## src/rtl/mem_pkg.sv

```systemverilog
`default_nettype none
// ============================================================================
// Module  : mem_pkg
// Purpose : Shared types and helpers for the sub-word memory access path.
//           Holds the access-size encoding, the controller state encoding and
//           an access-error check that the core's exception logic also uses.
// Revision: 1.0 - initial release
// ============================================================================
package mem_pkg;

   // Access size as carried on req_size
   typedef enum logic [1:0] {
      SZ_BYTE = 2'b00,
      SZ_HALF = 2'b01,
      SZ_WORD = 2'b10,
      SZ_RSVD = 2'b11
   } size_t;

   // Controller states
   typedef enum logic [2:0] {
      IDLE = 3'd0,
      RD   = 3'd1,
      MRG  = 3'd2,
      WR   = 3'd3,
      ERR  = 3'd4
   } state_t;

   // Returns 1 when the request cannot be carried out: misaligned halfword or
   // word, reserved size, or a request that is both a load and a store.
   function automatic logic access_err(input logic       rd,
                                       input logic       wr,
                                       input size_t      size,
                                       input logic [1:0] addr_lo);
      logic e;
      e = 1'b0;
      case (size)
         SZ_BYTE: e = 1'b0;
         SZ_HALF: e = addr_lo[0];
         SZ_WORD: e = |addr_lo;
         default: e = 1'b1;
      endcase
      if (rd && wr) begin
         e = 1'b1;
      end
      return e;
   endfunction

endpackage
`default_nettype wire

```

## src/rtl/mem_lane_align.sv

```systemverilog
`default_nettype none
// ============================================================================
// Module  : mem_lane_align
// Purpose : Combinational little-endian lane logic. Extracts and extends the
//           addressed byte/halfword of a memory word for loads, and merges
//           right-aligned store data into the addressed lane(s) for stores.
// Ports   : i_word       - word read from memory
//           i_addr_lo    - byte offset within the word
//           i_size       - access size
//           i_signed     - sign-extend the extracted value
//           i_store_data - right-aligned store data
//           o_load_data  - extended load result
//           o_merged     - word to write back
// Revision: 1.0 - initial release
// ============================================================================
module mem_lane_align
   import mem_pkg::*;
(
   input  logic [31:0] i_word,
   input  logic [1:0]  i_addr_lo,
   input  size_t       i_size,
   input  logic        i_signed,
   input  logic [31:0] i_store_data,
   output logic [31:0] o_load_data,
   output logic [31:0] o_merged
);

   logic [7:0]  w_byte;
   logic [15:0] w_half;

   always_comb begin
      w_byte      = i_word[{i_addr_lo, 3'b000} +: 8];
      w_half      = i_word[{i_addr_lo[1], 4'b0000} +: 16];
      o_load_data = i_word;
      o_merged    = i_word;
      case (i_size)
         SZ_BYTE: begin
            o_load_data = {{24{i_signed & w_byte[7]}}, w_byte};
            o_merged[{i_addr_lo, 3'b000} +: 8] = i_store_data[7:0];
         end
         SZ_HALF: begin
            o_load_data = {{16{i_signed & w_half[15]}}, w_half};
            o_merged[{i_addr_lo[1], 4'b0000} +: 16] = i_store_data[15:0];
         end
         default: begin
            // Word accesses pass straight through; the reserved size never
            // reaches a memory cycle, so its value here is irrelevant.
            o_load_data = i_word;
            o_merged    = i_store_data;
         end
      endcase
   end

endmodule
`default_nettype wire

```

## src/rtl/mem_subword_ctrl.sv

```systemverilog
`default_nettype none
// ============================================================================
// Module  : mem_subword_ctrl
// Purpose : Bridges the core's byte/halfword/word load-store requests onto a
//           word-only data memory. Sub-word stores use read-modify-write,
//           loads are extracted and extended, errors respond without any
//           memory cycle. The core is held off by req_ready until done.
// Ports   : clock/reset         - clock, asynchronous active-low reset
//           req_*               - request handshake and fields from the core
//           resp_*              - one-cycle response pulse, data and error
//           dm_*                - word-granular data memory interface
// Revision: 1.0 - initial release
// ============================================================================
module mem_subword_ctrl
   import mem_pkg::*;
#(
   parameter int ADDR_W = 32,
   parameter int DATA_W = 32
) (
   input  logic              clock,
   input  logic              reset,
   input  logic              req_valid,
   output logic              req_ready,
   input  logic              req_read,
   input  logic              req_write,
   input  logic [1:0]        req_size,
   input  logic              req_signed,
   input  logic [ADDR_W-1:0] req_addr,
   input  logic [DATA_W-1:0] req_wdata,
   output logic              resp_valid,
   output logic [DATA_W-1:0] resp_rdata,
   output logic              resp_err,
   output logic [ADDR_W-1:0] dm_address,
   output logic              dm_readEnable,
   output logic              dm_writeEnable,
   output logic [DATA_W-1:0] dm_writeInput,
   input  logic [DATA_W-1:0] dm_readResult
);

   state_t              state_q, state_d;
   logic [ADDR_W-1:0]   addr_q, addr_d;
   size_t               size_q, size_d;
   logic                signed_q, signed_d;
   logic                write_q, write_d;
   logic [DATA_W-1:0]   wdata_q, wdata_d;
   logic [DATA_W-1:0]   rdata_q, rdata_d;
   logic                resp_valid_q, resp_valid_d;
   logic                resp_err_q, resp_err_d;

   logic                w_accept;
   logic                w_req_err;
   logic [DATA_W-1:0]   w_load_data;
   logic [DATA_W-1:0]   w_merged;

   // A valid request carrying neither read nor write is a bubble: not taken.
   assign w_accept  = (state_q == IDLE) && req_valid && (req_read || req_write);
   assign w_req_err = access_err(req_read, req_write, size_t'(req_size), req_addr[1:0]);

   mem_lane_align u_lane (
      .i_word       (dm_readResult),
      .i_addr_lo    (addr_q[1:0]),
      .i_size       (size_q),
      .i_signed     (signed_q),
      .i_store_data (wdata_q),
      .o_load_data  (w_load_data),
      .o_merged     (w_merged)
   );

   always_comb begin
      state_d      = state_q;
      addr_d       = addr_q;
      size_d       = size_q;
      signed_d     = signed_q;
      write_d      = write_q;
      wdata_d      = wdata_q;
      rdata_d      = rdata_q;
      resp_err_d   = resp_err_q;
      resp_valid_d = 1'b0;
      case (state_q)
         IDLE: begin
            if (w_accept) begin
               addr_d   = req_addr;
               size_d   = size_t'(req_size);
               signed_d = req_signed;
               write_d  = req_write;
               wdata_d  = req_wdata;
               if (w_req_err) begin
                  state_d = ERR;
               end else if (req_write && (req_size == SZ_WORD)) begin
                  state_d = WR;
               end else begin
                  state_d = RD;
               end
            end
         end
         RD: begin
            state_d = MRG;
         end
         MRG: begin
            if (write_q) begin
               // Merged word replaces the store data so WR drives it out.
               wdata_d = w_merged;
               state_d = WR;
            end else begin
               rdata_d      = w_load_data;
               resp_err_d   = 1'b0;
               resp_valid_d = 1'b1;
               state_d      = IDLE;
            end
         end
         WR: begin
            rdata_d      = '0;
            resp_err_d   = 1'b0;
            resp_valid_d = 1'b1;
            state_d      = IDLE;
         end
         ERR: begin
            rdata_d      = '0;
            resp_err_d   = 1'b1;
            resp_valid_d = 1'b1;
            state_d      = IDLE;
         end
         default: begin
            state_d = IDLE;
         end
      endcase
   end

   always_ff @(posedge clock or negedge reset) begin
      if (!reset) begin
         state_q      <= IDLE;
         addr_q       <= '0;
         size_q       <= SZ_BYTE;
         signed_q     <= 1'b0;
         write_q      <= 1'b0;
         wdata_q      <= '0;
         rdata_q      <= '0;
         resp_valid_q <= 1'b0;
         resp_err_q   <= 1'b0;
      end else begin
         state_q      <= state_d;
         addr_q       <= addr_d;
         size_q       <= size_d;
         signed_q     <= signed_d;
         write_q      <= write_d;
         wdata_q      <= wdata_d;
         rdata_q      <= rdata_d;
         resp_valid_q <= resp_valid_d;
         resp_err_q   <= resp_err_d;
      end
   end

   // Strobes decode straight from the state register so that reset drops
   // them without waiting for a clock edge.
   assign req_ready      = (state_q == IDLE);
   assign dm_readEnable  = (state_q == RD);
   assign dm_writeEnable = (state_q == WR);
   assign dm_writeInput  = wdata_q;
   assign dm_address     = {addr_q[ADDR_W-1:2], 2'b00};
   assign resp_valid     = resp_valid_q;
   assign resp_rdata     = rdata_q;
   assign resp_err       = resp_err_q;

endmodule
`default_nettype wire

```

## config.mk

```make
export PLATFORM = asap7
export DESIGN_NAME = mem_subword_ctrl
export DESIGN_NICKNAME = d
export VERILOG_FILES = /design/src/rtl/mem_pkg.sv /design/src/rtl/mem_lane_align.sv /design/src/rtl/mem_subword_ctrl.sv
export SDC_FILE = /design/constraint.sdc
export NUM_CORES = 1
export LEC_CHECK = 0
export ABC_AREA = 1
export BUFFER_PORTS_ARGS = -buffer_cell BUFx2_ASAP7_75t_R
export CAP_MARGIN = 20
export CORE_MARGIN = 1
export CORE_UTILIZATION = 51
export CORNER = TC
export DETAILED_ROUTE_END_ITERATION = 12
export PLACE_DENSITY_LB_ADDON = 0.1
export SYNTH_ARGS = -nofsm -noshare
export SYNTH_HDL_FRONTEND = slang
export SYNTH_HIERARCHICAL = 1
export SYNTH_MINIMUM_KEEP_SIZE = 0
export SYNTH_SLANG_ARGS = --single-unit
```

## constraint.sdc

```tcl
# times in ps, capacitances in fF
create_clock -name clock -period 326 [get_ports clock]
set_input_delay 65.2 -clock clock [delete_from_list [all_inputs] [get_ports clock]]
set_output_delay 65.2 -clock clock [all_outputs]
set_load 5 [all_outputs]
```

# == Yosys cells after proc, flatten, opt, wreduce, memory -nomap -nowiden ==
# Cells that the tools add are included.
# W data, S select, Z words.
# totals
regBits,105
latch_bits,0
ram_bits,0
rom_bits,0
input_bits,104
out_inout_bits,101
elab_cells,67
n_memories,0
# classes
n_addsub,2
multipliers,0
n_div,0
n_lt_le_gt_ge,0
n_eq_ne,11
shift,6
n_mux,20
bitwise,2
n_reduce_logical,17
# ops
cell,count
$pmux W32 S2,4
$mux W32,3
$bwmux W32,2
$shift A16 B7 Y32 const A,1
$shift A8 B7 Y32 const A,1
$shiftx A16 B7 Y32,1
$shiftx A32 B6 Y16,1
$shiftx A32 B6 Y8,1
$shiftx A8 B7 Y32,1
$neg A5 Y7,2
$pmux W3 S3,1
$eq A3 B2 Y1 const B,2
$mux W3,2
$pmux W1 S3,2
$reduce_and A2 Y1,3
$eq A2 B1 Y1 const B,2
$logic_and A1 B1 Y1,4
$logic_not A2 Y1,2
$mux W2,2
$ne A2 B2 Y1 const B,2
$reduce_and A4 Y1,1
$reduce_bool A2 Y1,2
$reduce_or A2 Y1,2
$eq A3 B1 Y1 const B,1
10 further kinds,13

# == Logic depth before layout (Yosys ltp) ==
# Gate-level depths: netlist (run 1).
# logic_depth
word_depth,6
ltp_mapped,12
ltp_nobuf,11

# == Hierarchy ==
# Netlist (run 1), hierarchy kept.
# modules_own_cells
module,n_inst,cells_per_inst,area_each_um2,seq_area_each_um2
mem_subword_ctrl,1,614,83.325,39.803
mem_lane_align,1,323,32.455,0.000

# == Worst setup path after synthesis (run 1) ==
# No wires, ideal clock.
# synth_timing
path_type,flip-flop to flip-flop
startpoint,register size_q[0]
endpoint,register rdata_q[0] (netlist: resp_rdata[0])
setup_time_ps,28.6
t_arrival_ps,303.1
slack_ps,-5.7
stages_incl_launch_ff,12
path_buffers,1
cell_sequence,DFFASRHQNx1 -> INVx1 -> NOR2x2 -> INVx4 -> NOR2x2 -> NOR2x2 -> BUFx6f -> NAND2x1 -> NAND3x1 -> INVx1 -> OR5x1 -> OAI21x1
# synth_between
elab_chain_cells,4
# synth_rtl
item,line_no,source
start: declaration,mem_subword_ctrl.sv:42,"size_t size_q, size_d;"
start signal: assignment,mem_subword_ctrl.sv:143,size_q <= size_d;
$eq A2 B1 Y1 or $logic_not A2 Y1 (tied branches),mem_lane_align.sv:36,case (i_size)
$pmux W32 S2 *,mem_lane_align.sv:36,
via w_load_data[0],mem_subword_ctrl.sv:52,logic [DATA_W-1:0] w_load_data;
$mux W32 *,mem_subword_ctrl.sv:100,if (write_q) begin
$pmux W32 S2 *,mem_subword_ctrl.sv:79,case (state_q)
end signal: assignment,mem_subword_ctrl.sv:147,rdata_q <= rdata_d;
end: declaration,mem_subword_ctrl.sv:46,"logic [DATA_W-1:0] rdata_q, rdata_d;"
# Mark *: on every way through the listed nets, which the timed path passes. The rest lies on a longest branch. The select of a mux whose other input is x is not followed.
# A chain may end at the register's enable or synchronous reset.

# == Worst setup path in the final report (run 1) ==
# layout_timing
startpoint,register addr_q[1]
endpoint,register wdata_q[5] (netlist: dm_writeInput[5])
# layout_between
elab_chain_cells,6
# layout_rtl
item,line_no,source
start: declaration,mem_subword_ctrl.sv:41,"logic [ADDR_W-1:0] addr_q, addr_d;"
start signal: assignment,mem_subword_ctrl.sv:142,addr_q <= addr_d;
$neg A5 Y7 (on tied branches),"mem_lane_align.sv:43, mem_lane_align.sv:39",
"$shiftx A16 B7 Y32, or another cell as far along",mem_lane_align.sv:43,"o_merged[{i_addr_lo[1], 4'b0000} +: 16] = i_store_data[15:0];"
$bwmux W32 (on tied branches),"mem_lane_align.sv:43, mem_lane_align.sv:39",
$pmux W32 S2 *,mem_lane_align.sv:36,
via w_merged[5],mem_subword_ctrl.sv:53,logic [DATA_W-1:0] w_merged;
$mux W32 *,mem_subword_ctrl.sv:100,
$pmux W32 S2 *,mem_subword_ctrl.sv:79,
end signal: assignment,mem_subword_ctrl.sv:146,wdata_q <= wdata_d;
end: declaration,mem_subword_ctrl.sv:45,"logic [DATA_W-1:0] wdata_q, wdata_d;"
# Marks and branches as above.

==> results of run 1 <==
-- registers in the layout, indices dropped and copies added, names as in the netlist --
| register | count |
|---|---|
| addr_q | 32 |
| dm_writeInput | 32 |
| resp_err | 1 |
| resp_rdata | 32 |
| resp_valid | 1 |
| signed_q | 1 |
| size_q | 2 |
| state_q | 3 |
| write_q | 1 |
-- cells in the mapped netlist --
library cell  count  area, sq um
AO21x1           74        6.474
OR2x2             1      0.08748
INVx4             1      0.08748
NAND3x1           8        1.283
AND2x4            1       0.1458
AOI21x1           7       0.8165
OR5x1            32        3.732
AOI221x1          5        1.021
DFFASRHQNx1     105        39.80
BUFx12f           6        1.575
TIELOx1           1      0.04374
NAND2x1          83        7.261
TIEHIx1           1      0.04374
BUFx4f            2       0.2333
INVx5             1       0.1021
NOR3x2            1       0.2916
NOR2x2            7        1.021
AND2x2           29        2.537
OR3x1            33        2.887
AOI22x1          31        4.520
INVx1           162        7.086
NAND2x2           2       0.2916
NOR2x1           48        4.199
INVx2             4       0.2333
BUFx2            78        5.686
AND3x2            1       0.1021
BUFx3            12        1.050
BUFx6f            5       0.7290
OAI21x1         170        19.83
OA21x2           23        2.347
AND3x1            3       0.2624
-- metal layers --
| metal | up-vias | GRT usage, % | part of all wire (%) |
|---|---|---|---|
| M7 | - | 0 | 0 |
| M6 | 0 | 0 | 0 |
| M5 | 0 | 3.533 | 4.5 |
| M4 | 134 | 3.670 | 12 |
| M3 | 685 | 22.53 | 46 |
| M2 | 4925 | 29.26 | 38 |
| M1 | 3465 | - | - |
-- critical path, delay by kind of cell, from the launching register on --
| family | cells | cell delay [ps] |
|---|---|---|
| DFF | 1 | 67 |
| buffers and inverters | 3 | 69 |
| and+or+nand+nor | 5 | 101 |
| AOI/OAI and AO/OA | 3 | 55 |
-- worst max-delay path by stage --
stage,from,to
4_1_cts,addr_q[1]$_DFFE_PN0P_,dm_writeInput[8]$_DFFE_PN0P_
3_5_place_dp,addr_q[1]$_DFFE_PN0P_,dm_writeInput[6]$_DFFE_PN0P_
5_1_grt,state_q[2]$_DFFE_PN0P_,req_ready
3_3_place_gp,addr_q[1]$_DFFE_PN0P_,dm_writeInput[6]$_DFFE_PN0P_
2_1_floorplan,addr_q[1]$_DFFE_PN0P_,resp_rdata[23]$_DFFE_PN0P_
6_report,addr_q[1]$_DFFE_PN0P_,dm_writeInput[5]$_DFFE_PN0P_
-- cell families after synthesis --
family,Yosys count,synth area share (%)
other,2,0.07556
flip-flops,105,34.38
AO/OA/AOI/OAI,310,30.24
AND/OR/NAND/NOR,249,20.82
buffers and inverters,271,14.49
-- repair_timing --
action | CTS | global route
gates cloned | 0 | 2
hold endpoints to repair | 6 | 0
pin swaps | 0 | 3
resized for setup | 0 | 10
hold buffers | 1 | 0
setup buffers | 1 | 1
setup endpoints to repair | 1 | 33
-- cell type report --
class | instances | area, sq um | share of cell area [%]
clock buffer | 10 | 0.9914 | 0.7213
multi-input combinational | 560 | 59.38 | 43.21
sequential | 105 | 39.80 | 28.96
timing repair buffer | 255 | 20.50 | 14.91
inverter | 168 | 7.567 | 5.505
tap | 110 | 3.208 | 2.334
tie | 107 | 4.680 | 3.405
clock inverter | 6 | 1.312 | 0.9547
-- through the flow --
| step | instances | total power [uW] | utilization (%) |
|---|---|---|---|
| final | 1321 | 2971 | 61.65 |
| after global placement | 1301 | 2724 | 60.29 |
| after global routing | 1321 | 3082 | 61.65 |
| after floorplan | 1042 | 2418 | - |
| after CTS | 1319 | 2949 | 61.39 |
| after detailed placement | 1301 | 2736 | 60.29 |
-- power by group through the flow --
| stage | registers, uW | logic [uW] | clock network (uW) |
|---|---|---|---|
| floorplan | 696 | 1720 | 0 |
| global placement | 707 | 2020 | 0 |
| detailed placement | 709 | 2030 | 0 |
| CTS | 695 | 2030 | 219 |
| global route | 705 | 2150 | 230 |
| finish | 695 | 2060 | 216 |
==> reports/qor.csv, run 1 <==
stage,metric,value,unit
setup_path,critical path data required time,376,ps
min_path,worst min path class,input pin to flop,
cells_and_area,Layout area overhead,18.71,%
routing,M4 WL post-DR,332,um
yosys,cell area after synthesis,115.8,sq um
cells_and_area,"commonest non-fill, non-tap cell in the layout",BUFx2,
place,port bufs,202,
power,clock power share,7.3,%
routing,remaining antenna violation count,0,
setup_path,crit-path cells,INVx1 -> BUFx6f -> NOR2x1 -> NOR2x2 -> NOR2x2 -> BUFx3 -> NAND2x1 -> OA21x2 -> OR3x1 -> OAI21x1 -> OAI21x1,
clocking,cts bufs inserted,9,
clocking,H-tree levels,3,
timing,final worst slack,10.88,ps
yosys,Yosys cell types,31,
floorplan,Core Rows,55,
min_path,WHS Endpoint,addr_q[18]$_DFFE_PN0P_,
power,switch share,52.93,%
power,Reg power frac,23.4,%
setup_path,critical path capture point type,flop,
yosys,yosys warns,33,
setup_path,Critical Path Source Type,flop,
clocking,clock slew at reported path FFs,36,ps
timing,Worst Hold Margin,7.450,ps
timing,clock period minus worst slack,315.1,ps
cells_and_area,final instance area,137.4,sq um
timing,Max Clk Rate,3173,MHz
floorplan,Die X,17.07,um
timing,final setup violation count,0,
cells_and_area,Layout Nets,1310,
yosys,Synth Instances,937,
setup_path,depth of the most critical reg-to-reg path,11,
global_routing,largest net degree at the start of global routing,45,
timing,crit share post-route,96.66,%
cells_and_area,share of layout cells above drive strength 1,28.82,%
timing,clock skew,5.198,ps
place,pre-CTS setup slack,7.480,ps
clocking,CTS tree,built,
power,combinational share of power,69.3,%
yosys,"Seq/Total Area, Yosys",34.38,%
global_routing,first-pass GRT wire length,4392,um
power,Power Internal,1398,uW
timing,setup TNS,0,ps
floorplan,core box area,222.9,sq um
timing,Slew HR,59.55,%
place,placed instance area,134.4,sq um
setup_path,critical path peak fanout,10,
clocking,CTS max path bufs,2,
min_path,HP Start,req_addr[18],
clocking,CTS sink count,105,
cells_and_area,most frequent cells in the layout,"BUFx2, OAI21x1, INVx1",
cells_and_area,# diodes,0,
setup_path,slowest CP cell,DFFASRHQNx1,
power,leakage,0.09696,uW
floorplan,Starting Density,51.94,%
yosys,#FFs+latches synth,105,
routing,M2 WL,1079,um
global_routing,number of global-route vias before repair,8436,
place,post-DP HPWL,2215,um
clocking,root buffer cell,BUFx4,
min_path,worst hold stages,2,
yosys,"Avg Cell Area, Syn",0.1236,sq um
timing,Final Hold Fails,0,
place,RePlAce Congestion,0.6144,
floorplan,# IOs,205,
setup_path,worst reg-to-reg setup slack,11,ps
power,VDD IR max,5879,uV
clocking,worst skew pair latency,70,ps
routing,DRC violations left,0,
routing,routed wl M3,1329,um
routing,routed via count,9209,
setup_path,CP Class,flop to flop,
cells_and_area,Fill cells,1348,
floorplan,Die Ht,17.07,um
routing,Post-Route WL,2870,um
power,pwr/cell area,21620,nW/um^2
timing,RSZ-0062 raised after global routing,no,
timing,Worst Tran Pin Value,129.4,ps
status,status,"finished, final reports clean",
setup_path,"slowest stage delay, CP",67,ps
setup_path,Crit Reg-Reg Startpoint,addr_q[1]$_DFFE_PN0P_,
timing,Pins Over Slew Limit,0,
global_routing,Total Routing Usage GR,11.97,%
floorplan,Die Footprint,291.3,sq um
routing,router iterations before antenna repair,4,
setup_path,RR Endpoint,dm_writeInput[5]$_DFFE_PN0P_,
setup_path,Worst EP arrival,365,ps
run,MaxCap Viol Count,0,
routing,routed len/inst,2.173,um
routing,initial DRC count,212,
global_routing,gr ovfl total,0,
power,switching pwr,1572,uW
routing,DR vias/cell,6.971,
Power figures use the tool's default switching activity.
==> run 2, diff against run 1 <==
- CORE_UTILIZATION: 51 -> 56
- clock period: 326 -> 350 ps (I/O delays scaled with it)
==> reports/qor.csv, run 2 (synthesis results as in run 1) <==
stage,metric,value,unit,change
floorplan,# IOs,205,,unchanged
clocking,hold buffer count at cts,0,,-1
power,Pwr Total,2720,uW,-8.4%
power,pwr/cell area,20090,nW/um^2,-7.1%
power,Power Internal,1274,uW,-8.9%
status,status,"finished, final reports clean",,
timing,setup TNS,0,ps,unchanged
floorplan,Die X,16.38,um,-4.0%
cells_and_area,most frequent cells in the layout,"BUFx2, OAI21x1, INVx1",,
clocking,worst skew pair latency,70,ps,about the same
routing,routed len/inst,2.151,um,-1.0%
power,combinational share of power,68.5,%,-0.8 points
clocking,root buffer cell,BUFx4,,
routing,M2 WL,1019,um,-5.6%
timing,clock skew,6.133,ps,+0.9354 ps
global_routing,largest net degree at the start of global routing,41,,-8.9%
timing,Final Hold Fails,0,,unchanged
place,RePlAce Congestion,0.5887,,-4.2%
timing,clock period minus worst slack,336.4,ps,+21.26 ps
global_routing,gr ovfl total,0,,unchanged
power,VDD IR max,5290,uV,-10%
setup_path,Crit Reg-Reg Startpoint,addr_q[1]$_DFFE_PN0P_,,
min_path,worst min path class,input pin to async pin,,
routing,Post-Route WL,2800,um,-2.4%
floorplan,core box area,200.9,sq um,-9.9%
floorplan,Die Ht,16.38,um,-4.0%
place,port bufs,202,,unchanged
run,MaxCap Viol Count,0,,unchanged
setup_path,critical path capture point type,flop,,
clocking,cts bufs inserted,9,,unchanged
global_routing,first-pass GRT wire length,4371,um,-0.48%
setup_path,RR Endpoint,resp_rdata[0]$_DFFE_PN0P_,,
global_routing,M2 usage,30.57,%,+1.3 points
cells_and_area,Layout Nets,1297,,-0.99%
cells_and_area,share of layout cells above drive strength 1,27.80,%,-1.0 points
routing,routed wl M3,1312,um,-1.3%
setup_path,critical path data required time,400,ps,+24 ps
global_routing,Total Routing Usage GR,12.81,%,+0.84 points
routing,remaining antenna violation count,0,,unchanged
routing,DR vias/cell,7.034,,+0.90%
routing,initial DRC count,166,,-22%
routing,router iterations before antenna repair,4,,unchanged
timing,Pins Over Slew Limit,0,,unchanged
setup_path,worst reg-to-reg setup slack,14,ps,+3 ps
timing,final setup violation count,0,,unchanged
floorplan,Die Footprint,268.2,sq um,-7.9%
timing,RSZ-0062 raised after global routing,no,,
routing,routed via count,9158,,-0.55%
timing,crit share post-route,96.11,%,-0.55 points
cells_and_area,"commonest non-fill, non-tap cell in the layout",BUFx2,,
power,clock power share,7.7,%,+0.4 points
routing,M4 WL post-DR,346,um,+4.2%
timing,Slew HR,51.68,%,-7.9 points
setup_path,critical path peak fanout,10,,unchanged
cells_and_area,Layout area overhead,16.94,%,
power,switch share,53.16,%,+0.24 points
power,Reg power frac,23.8,%,+0.4 points
global_routing,GRT busiest layer,M2,,
cells_and_area,final core utilization,67.39,%,+5.7 points
setup_path,Critical Path Source Type,flop,,
routing,DRC violations left,0,,unchanged
timing,Max Clk Rate,2973,MHz,-6.3%
cells_and_area,# diodes,0,,unchanged
floorplan,Core Rows,52,,-5.5%
clocking,CTS tree,built,,
floorplan,Starting Density,57.63,%,+5.7 points
clocking,H-tree levels,3,,unchanged
global_routing,grt M4 use,4.119,%,+0.45 points
setup_path,Worst EP arrival,386,ps,+21 ps
place,post-DP HPWL,2169,um,-2.1%
clocking,CTS max path bufs,2,,unchanged
power,leakage,0.09468,uW,-2.3%
setup_path,depth of the most critical reg-to-reg path,9,,-2
global_routing,number of global-route vias before repair,8405,,-0.37%
global_routing,M3 Use GR,24.58,%,+2.0 points
clocking,clock slew at reported path FFs,36,ps,about the same
clocking,CTS sink count,105,,unchanged
power,switching pwr,1446,uW,-8.0%
timing,Worst Tran Pin Value,154.6,ps,+25.18 ps
setup_path,CP Class,flop to flop,,
==> run 2: layer usage <==
| metal | vias to the layer above | share of wire (%) |
|---|---|---|
| M2 | 4921 | 36 |
| M1 | 3438 | - |
| M7 | - | 0 |
| M4 | 129 | 12 |
| M6 | 0 | 0 |
| M3 | 670 | 47 |
| M5 | 0 | 4.4 |
==> run 2: worst max-delay path by stage <==
| stage | start | depth (start not counted) | slack [ps] | end |
|---|---|---|---|---|
| 5_1_grt | addr_q[0]$_DFFE_PN0P_ | 11 | 3 | resp_rdata[19]$_DFFE_PN0P_ |
| 3_5_place_dp | addr_q[0]$_DFFE_PN0P_ | 9 | 16 | resp_rdata[11]$_DFFE_PN0P_ |
| 6_report | addr_q[1]$_DFFE_PN0P_ | 9 | 14 | resp_rdata[0]$_DFFE_PN0P_ |
| 3_3_place_gp | addr_q[1]$_DFFE_PN0P_ | 10 | 21 | resp_rdata[3]$_DFFE_PN0P_ |
| 4_1_cts | state_q[1]$_DFFE_PN0P_ | 3 | 3 | dm_readEnable |
| 2_1_floorplan | size_q[0]$_DFFE_PN0P_ | 11 | 18 | resp_rdata[0]$_DFFE_PN0P_ |
==> run 2: final cells by class <==
cell class,count,area (sq um)
clock inverters,6,1.064
inverters,168,7.523
multi-input cells,559,59.14
fillers,1214,65.52
flip-flops and latches,105,39.80
repair buffers,243,19.03
tie cells,107,4.680
clock buffers,10,1.123
well taps,104,3.033
==> run 2: critical path, stage by stage, from the launching register on <==
cell and delay, ps:
DFFASRHQNx1 71, INVx1 35, BUFx3 35, NAND2x1 15, OR2x2 39, AO21x1 34, NAND3x1 15, INVx1 9
OR5x1 49, OAI21x1 10
==> run 2: timing repair <==
item / in CTS / in global routing
endpoints found under the setup margin: 0 / 3
setup buffers: 0 / 4
resized for setup: 0 / 1
==> run 2: power by group through the flow <==
stage	combinational, uW	clock (uW)	sequential (uW)
after floorplan	1600	0	647
after global placement	1830	0	659
after detailed placement	1840	0	661
after CTS	1850	211	649
after global routing	1940	221	657
final	1860	211	647
==> run 2: per-stage QoR <==
step / hold WS (ps) / setup WS (ps) / area (sq um) / instances
CTS: 11.58 / 3.290 / 135.0 / 1298
global placement: 56.40 / 21.46 / 132.8 / 1282
finish: 5.664 / 13.62 / 135.4 / 1302
floorplan: 48.84 / 18.33 / 120.4 / 1042
detailed placement: 56.85 / 16.25 / 132.8 / 1282
global route: 6.791 / 2.865 / 135.4 / 1302
==> run 3, diff against run 2 <==
--- a/constraint.sdc
+++ b/constraint.sdc
@@ -3,3 +3,3 @@
 set_input_delay 70 -clock clock [delete_from_list [all_inputs] [get_ports clock]]
 set_output_delay 70 -clock clock [all_outputs]
-set_load 5 [all_outputs]
+set_load 2 [all_outputs]
==> reports/qor.csv, run 3 (synthesis results as in run 1) <==
stage,metric,value,unit,change
power,leakage,0.09415,uW,-0.57%
timing,clock period minus worst slack,337.2,ps,+0.8190 ps
cells_and_area,final instance area,135.1,sq um,-0.19%
setup_path,worst reg-to-reg setup slack,13,ps,about the same
timing,Worst Tran Pin Value,152.0,ps,-2.668 ps
clocking,worst skew pair latency,70,ps,about the same
clocking,root buffer cell,BUFx4,,
clocking,CTS max path bufs,2,,unchanged
routing,router iterations before antenna repair,3,,-1
setup_path,Critical Path Source Type,flop,,
setup_path,depth of the most critical reg-to-reg path,10,,+1
status,status,"finished, final reports clean",,
run,MaxCap Viol Count,0,,unchanged
cells_and_area,# diodes,0,,unchanged
routing,remaining antenna violation count,0,,unchanged
setup_path,critical path data required time,401,ps,+2 ps
cells_and_area,share of layout cells above drive strength 1,27.62,%,-0.18 points
setup_path,Worst EP arrival,389,ps,+2 ps
floorplan,Die Ht,16.38,um,unchanged
timing,clock skew,6.145,ps,+0.01184 ps
place,port bufs,202,,unchanged
setup_path,CP Class,flop to flop,,
clocking,clock slew at reported path FFs,36,ps,about the same
setup_path,critical path peak fanout,16,,+6
routing,DR vias/cell,7.065,,+0.45%
floorplan,# IOs,205,,unchanged
place,RePlAce Congestion,0.5887,,unchanged
power,pwr/cell area,18770,nW/um^2,-6.6%
routing,Post-Route WL,2801,um,about the same
timing,RSZ-0062 raised after global routing,no,,
cells_and_area,most frequent cells in the layout,"BUFx2, OAI21x1, INVx1",,
timing,Max Clk Rate,2966,MHz,-0.24%
timing,crit share post-route,96.34,%,+0.23 points
timing,final setup violation count,0,,unchanged
place,placed instance area,132.8,sq um,unchanged
setup_path,RR Endpoint,resp_rdata[21]$_DFFE_PN0P_,,
timing,setup TNS,0,ps,unchanged
floorplan,core box area,200.9,sq um,unchanged
clocking,cts bufs inserted,9,,unchanged
cells_and_area,"commonest non-fill, non-tap cell in the layout",BUFx2,,
setup_path,Crit Reg-Reg Startpoint,addr_q[1]$_DFFE_PN0P_,,
cells_and_area,Layout area overhead,16.71,%,
min_path,worst min path class,input pin to async pin,,
global_routing,first-pass GRT wire length,4371,um,unchanged
global_routing,gr ovfl total,0,,unchanged
routing,routed len/inst,2.156,um,+0.27%
routing,routed via count,9178,,+0.22%
cells_and_area,Layout Nets,1294,,-0.23%
global_routing,Total Routing Usage GR,12.81,%,unchanged
timing,Pins Over Slew Limit,0,,unchanged
routing,DRC violations left,0,,unchanged
floorplan,Die X,16.38,um,unchanged
floorplan,Die Footprint,268.2,sq um,unchanged
setup_path,critical path capture point type,flop,,
place,post-DP HPWL,2169,um,unchanged
global_routing,number of global-route vias before repair,8405,,unchanged
clocking,H-tree levels,3,,unchanged
clocking,CTS sink count,105,,unchanged
timing,Slew HR,52.51,%,+0.83 points
floorplan,Starting Density,57.63,%,unchanged
power,VDD IR max,5242,uV,-0.90%
floorplan,Core Rows,52,,unchanged
timing,Final Hold Fails,0,,unchanged
clocking,CTS tree,built,,
global_routing,largest net degree at the start of global routing,41,,unchanged
routing,initial DRC count,153,,-7.8%
-- run 3: repair_timing --
item | CTS | global route
resized for setup | 0 | 1
hold endpoints to repair | 0 | 0
setup buffers | 0 | 1
endpoints found under the setup margin | 0 | 2
hold buffers | 0 | 0
-- run 3: stage by stage --
step                      setup WS, ps  hold WS, ps  power [uW]  std cells  util [%]
final                            12.80        6.435        2536       1299     67.26
after detailed placement         16.25        56.85        2323       1282     66.09
after CTS                        9.803        11.58        2526       1298     67.18
after global routing             1.682        6.791        2635       1299     67.26
after floorplan                  18.33        48.84        2071       1042         -
after global placement           21.46        56.40        2312       1282     66.09
-- run 3: worst max-delay path by stage --
stage                                 endpoint                   start  depth (start not counted)
floorplan            resp_rdata[0]$_DFFE_PN0P_   size_q[0]$_DFFE_PN0P_                         11
global placement     resp_rdata[3]$_DFFE_PN0P_   addr_q[1]$_DFFE_PN0P_                         10
detailed placement  resp_rdata[11]$_DFFE_PN0P_   addr_q[0]$_DFFE_PN0P_                          9
CTS                              dm_readEnable  state_q[1]$_DFFE_PN0P_                          3
global route                     dm_readEnable  state_q[1]$_DFFE_PN0P_                          3
finish              resp_rdata[21]$_DFFE_PN0P_   addr_q[1]$_DFFE_PN0P_                         10
-- run 3: layout make-up --
class,instances,area [sq um]
clock buffer,10,1.123
fill,1216,65.79
clock inverter,6,1.064
tie,107,4.680
timing repair buffer,240,18.76
multi-input combinational,559,59.14
tap,104,3.033
sequential,105,39.80
inverter,168,7.523
-- run 3: metal layers --
metal,wire (um),GRT usage [%],vias up,part of all wire [%]
M6,0,0,0,0
M1,-,-,3432,-
M5,128,3.754,0,4.6
M3,1307,24.58,696,47
M2,1007,30.57,4915,36
M7,0,0,-,0
M4,358,4.119,135,13
-- run 3: worst max-delay path: stages, from the launching register on --
cell         delay [ps]
DFFASRHQNx1          71
INVx1                35
BUFx3                35
AND2x2               23
OA21x2               21
AOI21x1              10
BUFx6f               29
OAI21x1              17
INVx1                12
OR5x1                50
OAI21x1              10
-- run 3: where the power goes --
part	total [uW]	switching, uW	internal (uW)	leakage, uW
Clock	210	139	71.6	0.00227
Combinational	1680	1030	646	0.0748
Sequential	649	98.9	550	0.0171
